## src/rtl/mem_ctrl_pkg.sv

```systemverilog
// Shared types and constants for the memory controller slice.
package mem_ctrl_pkg;

  localparam int DEF_DATA_WIDTH = 16;
  localparam int DEF_ADDR_WIDTH = 10;
  localparam int CNT_WIDTH      = 16;

  typedef enum logic [1:0] {
    IDLE   = 2'd0,
    ACCESS = 2'd1,
    RESP   = 2'd2
  } state_e;

  // Counter preload for an access held for 'cycles' cycles (counter runs N-1 .. 0).
  function automatic logic [CNT_WIDTH-1:0] wait_load(input int cycles);
    return CNT_WIDTH'(cycles - 1);
  endfunction

endpackage

```

## src/rtl/wait_counter.sv

```systemverilog
// Loadable down-counter; done_o is high whenever the count reads zero.
module wait_counter
  import mem_ctrl_pkg::*;
#(
  parameter int WIDTH = CNT_WIDTH
) (
  input  logic             clk_i,
  input  logic             rst_i,
  input  logic             load_i,
  input  logic [WIDTH-1:0] load_val_i,
  input  logic             en_i,
  output logic             done_o
);

  logic [WIDTH-1:0] cnt_q;
  logic [WIDTH-1:0] cnt_d;

  // Next count: load wins, otherwise decrement while enabled and non-zero.
  always_comb begin
    cnt_d = cnt_q;
    if (load_i) begin
      cnt_d = load_val_i;
    end else if (en_i && (cnt_q != '0)) begin
      cnt_d = cnt_q - 1'b1;
    end
  end

  // Count register, cleared asynchronously.
  always_ff @(posedge clk_i or posedge rst_i) begin
    if (rst_i) begin
      cnt_q <= '0;
    end else begin
      cnt_q <= cnt_d;
    end
  end

  assign done_o = (cnt_q == '0);

endmodule

```

## src/rtl/mem_ctrl.sv

```systemverilog
// Single-outstanding memory controller: holds address/data/strobe for a
// fixed number of cycles per access, returns read data through a response
// channel and pulses wr_done_o when a write completes.
//
// Handshakes: a request transfers on a rising edge where req_valid_i and
// req_ready_o are both 1; a response transfers on a rising edge where
// rsp_valid_o and rsp_ready_i are both 1. req_ready_o depends on state only,
// and rsp_valid_o/rsp_data_o stay stable until the response transfers.
module mem_ctrl
  import mem_ctrl_pkg::*;
#(
  parameter int RAM_DATA_WIDTH = DEF_DATA_WIDTH,
  parameter int RAM_ADDR_WIDTH = DEF_ADDR_WIDTH,
  parameter int RD_WAIT_CYCLES = 5000,
  parameter int WR_WAIT_CYCLES = 65535
) (
  input  logic                      clk_i,
  input  logic                      rst_i,
  input  logic                      req_valid_i,
  output logic                      req_ready_o,
  input  logic                      req_wr_i,
  input  logic [RAM_ADDR_WIDTH-1:0] req_addr_i,
  input  logic [RAM_DATA_WIDTH-1:0] req_data_i,
  output logic                      rsp_valid_o,
  input  logic                      rsp_ready_i,
  output logic [RAM_DATA_WIDTH-1:0] rsp_data_o,
  output logic                      wr_done_o,
  output logic                      mem_wr_o,
  output logic [RAM_ADDR_WIDTH-1:0] mem_addr_o,
  output logic [RAM_DATA_WIDTH-1:0] mem_data_o,
  input  logic [RAM_DATA_WIDTH-1:0] mem_data_i,
  output state_e                    dbg_state_o
);

  localparam logic [CNT_WIDTH-1:0] RD_LOAD = wait_load(RD_WAIT_CYCLES);
  localparam logic [CNT_WIDTH-1:0] WR_LOAD = wait_load(WR_WAIT_CYCLES);

  state_e                    state_q, state_d;
  logic [RAM_ADDR_WIDTH-1:0] addr_q, addr_d;
  logic [RAM_DATA_WIDTH-1:0] data_q, data_d;
  logic                      mem_wr_q, mem_wr_d;
  logic [RAM_DATA_WIDTH-1:0] rsp_data_q, rsp_data_d;
  logic                      wr_done_q, wr_done_d;

  logic                      cnt_load;
  logic [CNT_WIDTH-1:0]      cnt_load_val;
  logic                      cnt_en;
  logic                      cnt_done;

  wait_counter #(
    .WIDTH(CNT_WIDTH)
  ) u_wait_counter (
    .clk_i     (clk_i),
    .rst_i     (rst_i),
    .load_i    (cnt_load),
    .load_val_i(cnt_load_val),
    .en_i      (cnt_en),
    .done_o    (cnt_done)
  );

  // Next-state and datapath: mem_wr_q doubles as the operation type during ACCESS.
  always_comb begin
    state_d      = state_q;
    addr_d       = addr_q;
    data_d       = data_q;
    mem_wr_d     = mem_wr_q;
    rsp_data_d   = rsp_data_q;
    wr_done_d    = 1'b0;
    cnt_load     = 1'b0;
    cnt_load_val = '0;
    cnt_en       = 1'b0;
    case (state_q)
      IDLE: begin
        if (req_valid_i) begin
          addr_d       = req_addr_i;
          data_d       = req_data_i;
          mem_wr_d     = req_wr_i;
          cnt_load     = 1'b1;
          cnt_load_val = req_wr_i ? WR_LOAD : RD_LOAD;
          state_d      = ACCESS;
        end
      end
      ACCESS: begin
        if (cnt_done) begin
          mem_wr_d = 1'b0;
          if (mem_wr_q) begin
            wr_done_d = 1'b1;
            state_d   = IDLE;
          end else begin
            rsp_data_d = mem_data_i;
            state_d    = RESP;
          end
        end else begin
          cnt_en = 1'b1;
        end
      end
      RESP: begin
        if (rsp_ready_i) begin
          state_d = IDLE;
        end
      end
      default: begin
        state_d  = IDLE;
        mem_wr_d = 1'b0;
      end
    endcase
  end

  // State and datapath registers, all cleared asynchronously.
  always_ff @(posedge clk_i or posedge rst_i) begin
    if (rst_i) begin
      state_q    <= IDLE;
      addr_q     <= '0;
      data_q     <= '0;
      mem_wr_q   <= 1'b0;
      rsp_data_q <= '0;
      wr_done_q  <= 1'b0;
    end else begin
      state_q    <= state_d;
      addr_q     <= addr_d;
      data_q     <= data_d;
      mem_wr_q   <= mem_wr_d;
      rsp_data_q <= rsp_data_d;
      wr_done_q  <= wr_done_d;
    end
  end

  assign req_ready_o = (state_q == IDLE);
  assign rsp_valid_o = (state_q == RESP);
  assign rsp_data_o  = rsp_data_q;
  assign wr_done_o   = wr_done_q;
  assign mem_wr_o    = mem_wr_q;
  assign mem_addr_o  = addr_q;
  assign mem_data_o  = data_q;
  assign dbg_state_o = state_q;

endmodule

```

## config.mk

```make
export PLATFORM = asap7
export DESIGN_NAME = mem_ctrl
export DESIGN_NICKNAME = d
export VERILOG_FILES = /design/src/rtl/mem_ctrl_pkg.sv /design/src/rtl/wait_counter.sv /design/src/rtl/mem_ctrl.sv
export SDC_FILE = /design/constraint.sdc
export NUM_CORES = 1
export LEC_CHECK = 0
export BUFFER_PORTS_ARGS = -buffer_cell BUFx2_ASAP7_75t_R
export CELL_PAD_IN_SITES_DETAIL_PLACEMENT = 1
export CELL_PAD_IN_SITES_GLOBAL_PLACEMENT = 1
export CORE_UTILIZATION = 38
export CORNER = TC
export DETAILED_ROUTE_END_ITERATION = 10
export GPL_TIMING_DRIVEN = 0
export PLACE_DENSITY = 0.76
export SLEW_MARGIN = 20
export SYNTH_ARGS = -nofsm -noshare
export SYNTH_HDL_FRONTEND = slang
export SYNTH_SLANG_ARGS = --single-unit
```

## constraint.sdc

```tcl
# times in ps, capacitances in fF
create_clock -name clk_i -period 250 [get_ports clk_i]
set_input_delay 62.5 -clock clk_i [delete_from_list [all_inputs] [get_ports clk_i]]
set_output_delay 62.5 -clock clk_i [all_outputs]
set_load 1 [all_outputs]
```

# == Yosys cells after proc, flatten, opt, wreduce, memory -nomap -nowiden ==
# Cells that the tools add are included.
# totals
wordCells,44
in_bits,47
output_inout_bits,48
register_bits,62
# classes
n_bitwise,2
eq_ne,5
reduce_logical,9
n_mux,20
add_sub_neg,1
# ops
operator,n
$mux 16,5
$logic_not 16->1,1
$reduce_bool 16->1,1
$sub 16x1->16 const B,1
$mux 1,9
$reduce_and 3->1,3
$mux 2,4
$pmux 2 s3,1
$ne 2x2->1 const B,2
$pmux 1 s3,1
$eq 2x1->1 const B,1
$eq 2x2->1 const B,1
$logic_not 2->1,1
$ne 2x1->1 const B,1
$not 1->1,2
$reduce_and 2->1,1
$reduce_bool 2->1,1
$logic_and 1x1->1,1

# == Depth between registers and ports, before layout ==
# Gate-level depths: netlist (run 1).
# logic_depth
depth_word,6
depth_mapped,8
mapped_depth_nobuf,5

# == Hierarchy ==
# From an unflattened synthesis (run 1), not the netlist that was laid out.
# hier_totals
hier_cells,369
hier_area_um2,51.322
# by_module_without_submodules
mod,area_each_um2,cells_each,instances
mem_ctrl,32.353,227,1
wait_counter,18.969,142,1

# == Worst setup path after synthesis (run 1) ==
# No wires, ideal clock.
# synth_timing
kind,register to register
start,register u_wait_counter.cnt_q[4]
end,"register rsp_data_q[10], in the netlist rsp_data_o[10]"
path_buffers,2
required_ps,231.2
stages_incl_launch_ff,8
path_slack_ps,-21.6
arrival_time_ps,252.8
setup_ps,18.8
path_cell_list,DFFASRHQNx1 AND5x2 NAND2x2 OR4x1 BUFx6f BUFx12f NAND2x1 OA21x2
# synth_via
elab_chain_len,2
# synth_rtl
item,line,text
start: declaration,wait_counter.sv:15,logic [WIDTH-1:0] cnt_q;
start signal: assignment,wait_counter.sv:33,cnt_q <= cnt_d;
$logic_not 16->1,wait_counter.sv:37,assign done_o = (cnt_q == '0);
$reduce_and 3->1 (no source line),-,
end signal: assignment,mem_ctrl.sv:123,rsp_data_q <= rsp_data_d;
end: declaration,mem_ctrl.sv:42,"logic [RAM_DATA_WIDTH-1:0] rsp_data_q, rsp_data_d;"
# Every way passes these cells.
# A chain may end at the register's enable or synchronous reset.

# == Worst setup path in the final report (run 1) ==
# layout_timing
start,register u_wait_counter.cnt_q[3]
end,"register rsp_data_q[5], in the netlist rsp_data_o[5]"
# Same word-level chain as after synthesis.

==> results of run 1 <==
-- critical path: cells and delay by family, from the launching register on --
| kind | cells | cell delay [ps] |
|---|---|---|
| simple gates | 4 | 111 |
| compound gates | 1 | 23 |
| flops | 1 | 73 |
| buf+inv | 2 | 46 |
-- through the flow --
stage / TNS [ps] / hold WS, ps / setup WS [ps]
2_1_floorplan: -312 / 68.6 / -15.9
3_3_place_gp: -2955 / 70.5 / -38.4
3_5_place_dp: -810 / 70.3 / -34.2
4_1_cts: -579 / 21.0 / -22.0
5_1_grt: -839 / 18.2 / -29.9
6_report: -603 / 22.9 / -23.9
-- cell families (layout without fill, tap and decap cells) --
group	after synthesis	after routing	synth area share (%)
flops	62	62	52.7
other cells	1	62	0.0980
compound gates	61	61	13.6
simple gates	88	88	19.4
xor+xnor	11	11	4.21
buf+inv	77	209	10.0
-- cells in the final DEF (no fill, tap or decap), drive strengths merged --
cell | synthesis | layout
OR3 | 6 | 6
NOR2 | 1 | 1
AND5 | 4 | 4
XNOR2 | 8 | 8
BUF | 16 | 147
INV | 61 | 62
AND2 | 7 | 7
AND4 | 3 | 3
AO21 | 16 | 16
TIEHI | 1 | 62
NAND3 | 4 | 4
OA21 | 44 | 44
AND3 | 4 | 4
OR2 | 27 | 27
AOI21 | 1 | 1
OR4 | 7 | 7
DFFASRHQN | 62 | 62
NAND2 | 24 | 24
XOR2 | 3 | 3
OR5 | 1 | 1
-- what timing repair did --
item                                    CTS  global route
endpoints found under the setup margin   43            43
setup buffers                            19             1
gates cloned                              2             0
pin swaps                                12             7
resized for setup                        18             2
-- routing by layer --
layer	GRT usage, %	share of wire, %	vias to the layer above
M6	0	0	0
M3	14.3	46	177
M1	-	-	1238
M7	0	0	-
M5	2.98	4.2	0
M4	3.23	9.7	49
M2	17.6	40	1729
-- final cells by class --
class / instances / area, um2
Tap cell: 78 / 2.27
Sequential cell: 62 / 23.5
Timing Repair Buffer: 118 / 9.70
Multi-Input combinational cell: 160 / 17.3
Clock buffer: 13 / 1.41
Tie cell: 62 / 2.71
Clock inverter: 1 / 0.0729
Buffer: 16 / 1.87
Fill cell: 834 / 52.2
Inverter: 61 / 2.71
-- worst max path at each step --
stage / slack, ps / from / cells past startpoint / end
after floorplan: -16 / u_wait_counter.cnt_q[4]$_DFFE_PP0P_ / 6 / u_wait_counter.cnt_q[2]$_DFFE_PP0P_
after global placement: -38 / rst_i / 2 / u_wait_counter.cnt_q[10]$_DFFE_PP0P_
after detailed placement: -34 / u_wait_counter.cnt_q[8]$_DFFE_PP0P_ / 7 / rsp_data_o[5]$_DFFE_PP0P_
after CTS: -22 / u_wait_counter.cnt_q[8]$_DFFE_PP0P_ / 7 / rsp_data_o[0]$_DFFE_PP0P_
after global routing: -30 / u_wait_counter.cnt_q[8]$_DFFE_PP0P_ / 7 / rsp_data_o[6]$_DFFE_PP0P_
final: -24 / u_wait_counter.cnt_q[3]$_DFFE_PP0P_ / 7 / rsp_data_o[5]$_DFFE_PP0P_
-- flip-flops by register name (all words and copies together), names as in the netlist --
register / flops
u_wait_counter.cnt_q: 16
mem_addr_o: 10
rsp_data_o: 16
mem_data_o: 16
wr_done_o: 1
dbg_state_o: 2
mem_wr_o: 1
-- power by group through the flow --
stage	Sequential, uW	Clock (uW)	Combinational [uW]
6_report	445	199	489
4_1_cts	445	203	491
3_3_place_gp	457	0	453
2_1_floorplan	451	0	344
3_5_place_dp	457	0	462
5_1_grt	451	213	516
==> impl_metrics.toml, run 1 <==
[setup_path]
cp.required_ps = 294
crit_fanout = 5
reg2reg_slack_ps = -24
r2r_end = "rsp_data_o[5]$_DFFE_PP0P_"
slowest_stage = "DFFASRHQNx1"
path_cells = "AND5x2, NAND2x2, OR4x1, BUFx6f, BUFx12f, NAND2x1, OA21x2"
r2r-start = "u_wait_counter.cnt_q[3]$_DFFE_PP0P_"
rr_worst_depth = 7
endpoint_kind = "flip-flop"
crit_type = "flip-flop to flip-flop"
critPathLaunchType = "flip-flop"
crit_arrival_ps = 318
max_stage_delay_ps = 73

[power]
ir_worst_vdd_uv = 10200
p_leak_uw = 0.0511
pwr-share-clk_pct = 17.6
switching_share_pct = 30.5
internal_power_uw = 787
p_sw_uw = 345
total_power_uw = 1130
power_frac_seq_pct = 39.3
pwr-share-comb_pct = 43.2
powerDensity_nw_per_um2 = 18400

[yosys]
yosysMostFrequentCell = "DFFASRHQNx1"
syn_area_um2 = 44.6
ys_seq_elements = 62
synth_area_leader_cell = "DFFASRHQNx1"
synth_cells = 300
syn_avg_cell_area_um2 = 0.149
async_reset_ff_share_pct = 100
synth-seq-area-share_pct = 52.7
synthFlopType = "DFFASRHQNx1"
synthTopCellsByCount = "62 x DFFASRHQNx1, 60 x INVx1, 44 x OA21x2"
yosys_warnings = 1
synthTopCellsByArea = "DFFASRHQNx1 53%, OA21x2 10%, INVx1 5.9%, OR2x2 5.3%, NAND2x1 4.5%"
ys_types = 31
synth_top_area_share_pct = 52.7

[cells_and_area]
area_growth_pct = 37.9
final_core_util_pct = 54.1
drive_gt1_share_pct = 52.3
antennaDiodeCount = 0
layout.nets = 537
fin_cells = 571
final_cell_area_um2 = 61.5

[sta]
finalHoldViolCount = 0
finalClockSkew_ps = 3.24
period_needed_ps = 274
maxSlewHeadroom_pct = 65.3
maxSlewViolCount = 0
setup_ws_ps = -23.9
fmax_mhz = 3650
setup_viol = 35
rsz0062_at_grt = "yes"
worst_pin_slew_ps = 111
final.period_utilization_pct = 110

[die]
die_w_um = 12.8
die_height_um = 12.8
fp-row-count = 39
start_util_pct = 39.2
die-area_um2 = 165
ios = 95
core-area_um2 = 114

[clocking]
cts_buffer_depth = 2
cts.sinks = 62
cts_tree = "done"
clockRootBuffer = "BUFx4"
htreeDepth = 3
clk_latency_ps = 60
clk_pin_slew_worst_paths_ps = 20
numCtsBuffers = 9
ctsHoldBuffers = 0

[route]
first_pass_iters = 3
num_vias = 3193
wl_m3_um = 455
wl_m2_um = 396
vias_per_cell = 5.59
drc = 0
wl_um = 990
m4_wirelength_um = 96
ant_nets = 0
drtIter0Drc = 28
wl_per_cell_um = 1.73

[grt]
grt_pass1_wl_um = 1620
overflow = 0
grt_max_degree = 23
grt_pass1_vias = 3265
grtUsageTotal_pct = 7.69

[min_path]
hold_class = "input port to asynchronous set/reset pin"

[placement]
io_buffers = 94
place_hpwl_um = 740
place_congestion = 0.533
place_area_um2 = 57.4
post-place-cells = 535

[run_status]
status = "finished with violations"
violations = "setup timing"

[job]
maxCapViolCount = 0
Power figures use the tool's default switching activity.
==> run 2, diff against run 1 <==
RECOVER_POWER = 50   (was default)
==> impl_metrics.toml, run 2 (same netlist as run 1, synthesis figures left out) <==
[run_status]
status = "finished with violations"
violations = "setup timing"

[cells_and_area]
drive_gt1_share_pct = 52.1
final_core_util_pct = 53.8
layout.nets = 537
antennaDiodeCount = 0
final_cell_mix = "103 x BUFx2, 62 x DFFASRHQNx1, 62 x TIEHIx1"
layout_commonest_cell = "BUFx2"
area_growth_pct = 37.0

[route]
wl_m3_um = 455
num_vias = 3206
drtIter0Drc = 29
drc = 0
wl_um = 992
m4_wirelength_um = 90
topRoutingLayerUsed = "M5"
wl_m2_um = 404
first_pass_iters = 3
vias_per_cell = 5.61
ant_nets = 0
wl_per_cell_um = 1.74

[die]
ios = 95
start_util_pct = 39.2
die_height_um = 12.8
core-area_um2 = 114
die_w_um = 12.8
die-area_um2 = 165
fp-row-count = 39

[clocking]
clockRootBuffer = "BUFx4"
htreeDepth = 3
clk_pin_slew_worst_paths_ps = 21
numCtsBuffers = 9
cts.sinks = 62
cts_tree = "done"
clk_latency_ps = 60
cts_buffer_depth = 2

[job]
maxCapViolCount = 0

[setup_path]
crit_type = "flip-flop to flip-flop"
crit_arrival_ps = 317
cp-endpoint = "rsp_data_o[9]$_DFFE_PP0P_"
critPathLaunchType = "flip-flop"
r2r_end = "rsp_data_o[9]$_DFFE_PP0P_"
rr_worst_depth = 7
critical_path.startpoint = "u_wait_counter.cnt_q[3]$_DFFE_PP0P_"
endpoint_kind = "flip-flop"
cp.required_ps = 294
crit_fanout = 5
reg2reg_slack_ps = -24
r2r-start = "u_wait_counter.cnt_q[3]$_DFFE_PP0P_"

[sta]
setup_viol = 35
fin_tns_setup_ps = -609
worst_pin_slew_ps = 189
period_needed_ps = 274
final.period_utilization_pct = 109
fmax_mhz = 3650
setup_ws_ps = -23.6
maxSlewViolCount = 0
rsz0062_at_grt = "yes"
finalHoldViolCount = 0
maxSlewHeadroom_pct = 40.9
finalClockSkew_ps = 3.25
hold-worst-slack_ps = 22.6

[power]
powerDensity_nw_per_um2 = 18500
ir_worst_vdd_uv = 10200
p_leak_uw = 0.0504

[grt]
grt_pass1_vias = 3265
overflow = 0
grt_pass1_wl_um = 1620
grtUsageTotal_pct = 7.69
grt_max_degree = 23

[placement]
io_buffers = 94
place_hpwl_um = 740
place_congestion = 0.533

[min_path]
hold_class = "input port to flip-flop"
run 2: how the worst min path moves through the flow:
| stage | from | to | slack, ps | depth (start not counted) |
|---|---|---|---|---|
| 2_1_floorplan | rsp_data_o[10]$_DFFE_PP0P_ | rsp_data_o[10]$_DFFE_PP0P_ | 69 | 2 |
| 3_3_place_gp | rsp_data_o[13]$_DFFE_PP0P_ | rsp_data_o[13]$_DFFE_PP0P_ | 70 | 2 |
| 3_5_place_dp | rsp_data_o[14]$_DFFE_PP0P_ | rsp_data_o[14]$_DFFE_PP0P_ | 70 | 2 |
| 4_1_cts | mem_data_i[4] | rsp_data_o[4]$_DFFE_PP0P_ | 21 | 2 |
| 5_1_grt | req_addr_i[0] | mem_addr_o[0]$_DFFE_PP0P_ | 18 | 2 |
| 6_report | mem_data_i[4] | rsp_data_o[4]$_DFFE_PP0P_ | 23 | 2 |
run 2: final cells by class:
cell class | count | area (um2)
sequential | 62 | 23.5
tie | 62 | 2.71
fill | 834 | 52.6
timing repair buffer | 118 | 9.32
buffer | 16 | 1.87
multi-input combinational | 160 | 17.3
clock buffer | 13 | 1.41
inverter | 61 | 2.70
clock inverter | 1 | 0.0729
tap | 78 | 2.27
run 2: stage by stage:
stage | std cells | power [uW] | cell area [um2] | setup slack [ps]
floorplan | 361 | 795 | 47.7 | -15.9
global placement | 533 | 909 | 56.8 | -38.4
detailed placement | 535 | 919 | 57.4 | -34.2
CTS | 570 | 1140 | 61.4 | -22.0
global route | 571 | 1180 | 61.1 | -29.9
finish | 571 | 1130 | 61.1 | -23.6
run 2: worst max-delay path, stage by stage, from the launching register on:
cell         delay (ps)
DFFASRHQNx1          72
AND5x2               47
NAND2x2              12
OR4x1                42
BUFx6f               26
BUFx12f              23
NAND2x2              10
OA21x2               23
run 2: per-layer routing:
metal | vias up | global-route usage, %
M7 | - | 0
M6 | 0 | 0
M5 | 0 | 2.98
M4 | 49 | 3.23
M3 | 166 | 14.3
M2 | 1753 | 17.6
M1 | 1238 | -
run 2: power by group:
group,internal [uW],switching [uW]
clock,100,98.8
sequential,398,46.8
combinational,287,200
total,786,345
run 2: what timing repair did:
item	4_1_cts	5_1_grt
gates cloned	2	0
hold buffers	0	0
resized for setup	18	2
setup buffers	19	1
pin swaps	12	7
setup endpoints to repair	43	43
==> run 3, diff against run 2 <==
CTS_CLUSTER_DIAMETER = 30   (was default)
SKIP_CTS_REPAIR_TIMING = 1   (was default)
==> impl_metrics.toml, run 3 (same netlist as run 1, synthesis figures left out) <==
[grt]
grt_pass1_vias = 3159
overflow = 0
grtUsageTotal_pct = 7.36
grt_pass1_wl_um = 1550
grt_max_degree = 23

[job]
maxCapViolCount = 0

[placement]
place_area_um2 = 57.4
io_buffers = 94
place_hpwl_um = 740
place_congestion = 0.533

[clocking]
clockRootBuffer = "BUFx4"
clk_pin_slew_worst_paths_ps = 20
cts_buffer_depth = 2
numCtsBuffers = 9
cts_tree = "done"
cts.sinks = 62
htreeDepth = 3
clk_latency_ps = 60

[cells_and_area]
layout_commonest_cell = "BUFx2"
multi_input_area_um2 = 17.3
antennaDiodeCount = 0
layout.nets = 537
regArea_um2 = 23.5
final_cell_mix = "102 x BUFx2, 62 x DFFASRHQNx1, 62 x TIEHIx1"
num-fill-cells = 839
final_cell_area_um2 = 61.3
drive_gt1_share_pct = 52.3
area_growth_pct = 37.4

[setup_path]
slowest_stage = "DFFASRHQNx1"
critPathLaunchType = "flip-flop"
critPathBufInv = 2
crit_fanout = 6
reg2reg_slack_ps = -27
path_cells = "AND5x2, NAND2x2, OR4x1, BUFx6f, BUFx12f, NAND2x2, OA21x2"
max_stage_delay_ps = 68
endpoint_kind = "flip-flop"
crit_type = "flip-flop to flip-flop"
crit_arrival_ps = 321
crit_family = "simple AND/OR/NAND/NOR gates"
crit_top_cell = "NAND2x2"
cp.required_ps = 294

[power]
powerDensity_nw_per_um2 = 18400
p_leak_uw = 0.0510
ir_worst_vdd_uv = 10200
pwr-share-clk_pct = 17.6
total_power_uw = 1130
switching_share_pct = 30.5
pwr-share-comb_pct = 42.9
internal_power_uw = 786
power_frac_seq_pct = 39.5
p_sw_uw = 345

[route]
m4_wirelength_um = 93
num_vias = 3231
wl_m3_um = 454
drc = 0
vias_per_cell = 5.66
drtIter0Drc = 47
wl_m2_um = 399
wl_per_cell_um = 1.73
topRoutingLayerUsed = "M5"
ant_nets = 0
wl_um = 990
first_pass_iters = 4

[die]
die-area_um2 = 165
start_util_pct = 39.2
core-area_um2 = 114
die_height_um = 12.8
ios = 95
fp-row-count = 39
die_w_um = 12.8

[sta]
hold-worst-slack_ps = 23.1
finalClockSkew_ps = 3.50
period_needed_ps = 277
finalHoldViolCount = 0
setup_viol = 35
rsz0062_at_grt = "yes"
fmax_mhz = 3610
maxSlewViolCount = 0
final.period_utilization_pct = 111
setup_ws_ps = -27.3
maxSlewHeadroom_pct = 41.8
worst_pin_slew_ps = 186

[run_status]
violations = "setup timing"
status = "finished with violations"

[min_path]
hold_class = "input port to flip-flop"
run 3: final timing paths:
path	from	endpoint	cells after the start
setup / recovery	u_wait_counter.cnt_q[6]$_DFFE_PP0P_	rsp_data_o[5]$_DFFE_PP0P_	7
hold / removal	mem_data_i[4]	rsp_data_o[4]$_DFFE_PP0P_	2
setup reg to reg	u_wait_counter.cnt_q[6]$_DFFE_PP0P_	rsp_data_o[5]$_DFFE_PP0P_	7
hold reg to reg	rsp_data_o[14]$_DFFE_PP0P_	rsp_data_o[14]$_DFFE_PP0P_	2
max in group asynchronous	rst_i	u_wait_counter.cnt_q[6]$_DFFE_PP0P_	3
min in group asynchronous	rst_i	mem_data_o[1]$_DFFE_PP0P_	2
run 3: power by group through the flow:
stage	combinational, uW	clock (uW)	sequential, uW
after floorplan	344	0	451
after global placement	453	0	457
after detailed placement	462	0	457
after CTS	465	203	450
after global routing	512	213	453
final	486	199	447
run 3: layout make-up:
class / count / share of cell area (%)
buffer: 16 / 3.07
inverter: 61 / 4.40
clock buffer: 13 / 2.31
tap: 78 / 3.71
clock inverter: 1 / 0.119
timing repair buffer: 118 / 15.4
sequential: 62 / 38.3
multi-input combinational: 160 / 28.3
tie: 62 / 4.42
run 3: metal layers:
metal  global-route usage [%]  vias to the layer above
M1                          -                     1239
M2                       16.8                     1770
M3                       13.6                      170
M4                       3.23                       52
M5                       2.93                        0
M6                          0                        0
M7                          0                        -
run 3: through the flow:
stage	instances	setup slack [ps]	TNS [ps]	utilization, %
after global routing	571	-34.0	-900	53.9
final	571	-27.3	-677	53.9
after detailed placement	535	-34.2	-810	50.4
after floorplan	361	-15.9	-312	-
after CTS	549	-37.6	-995	51.8
after global placement	533	-38.4	-2955	50.0
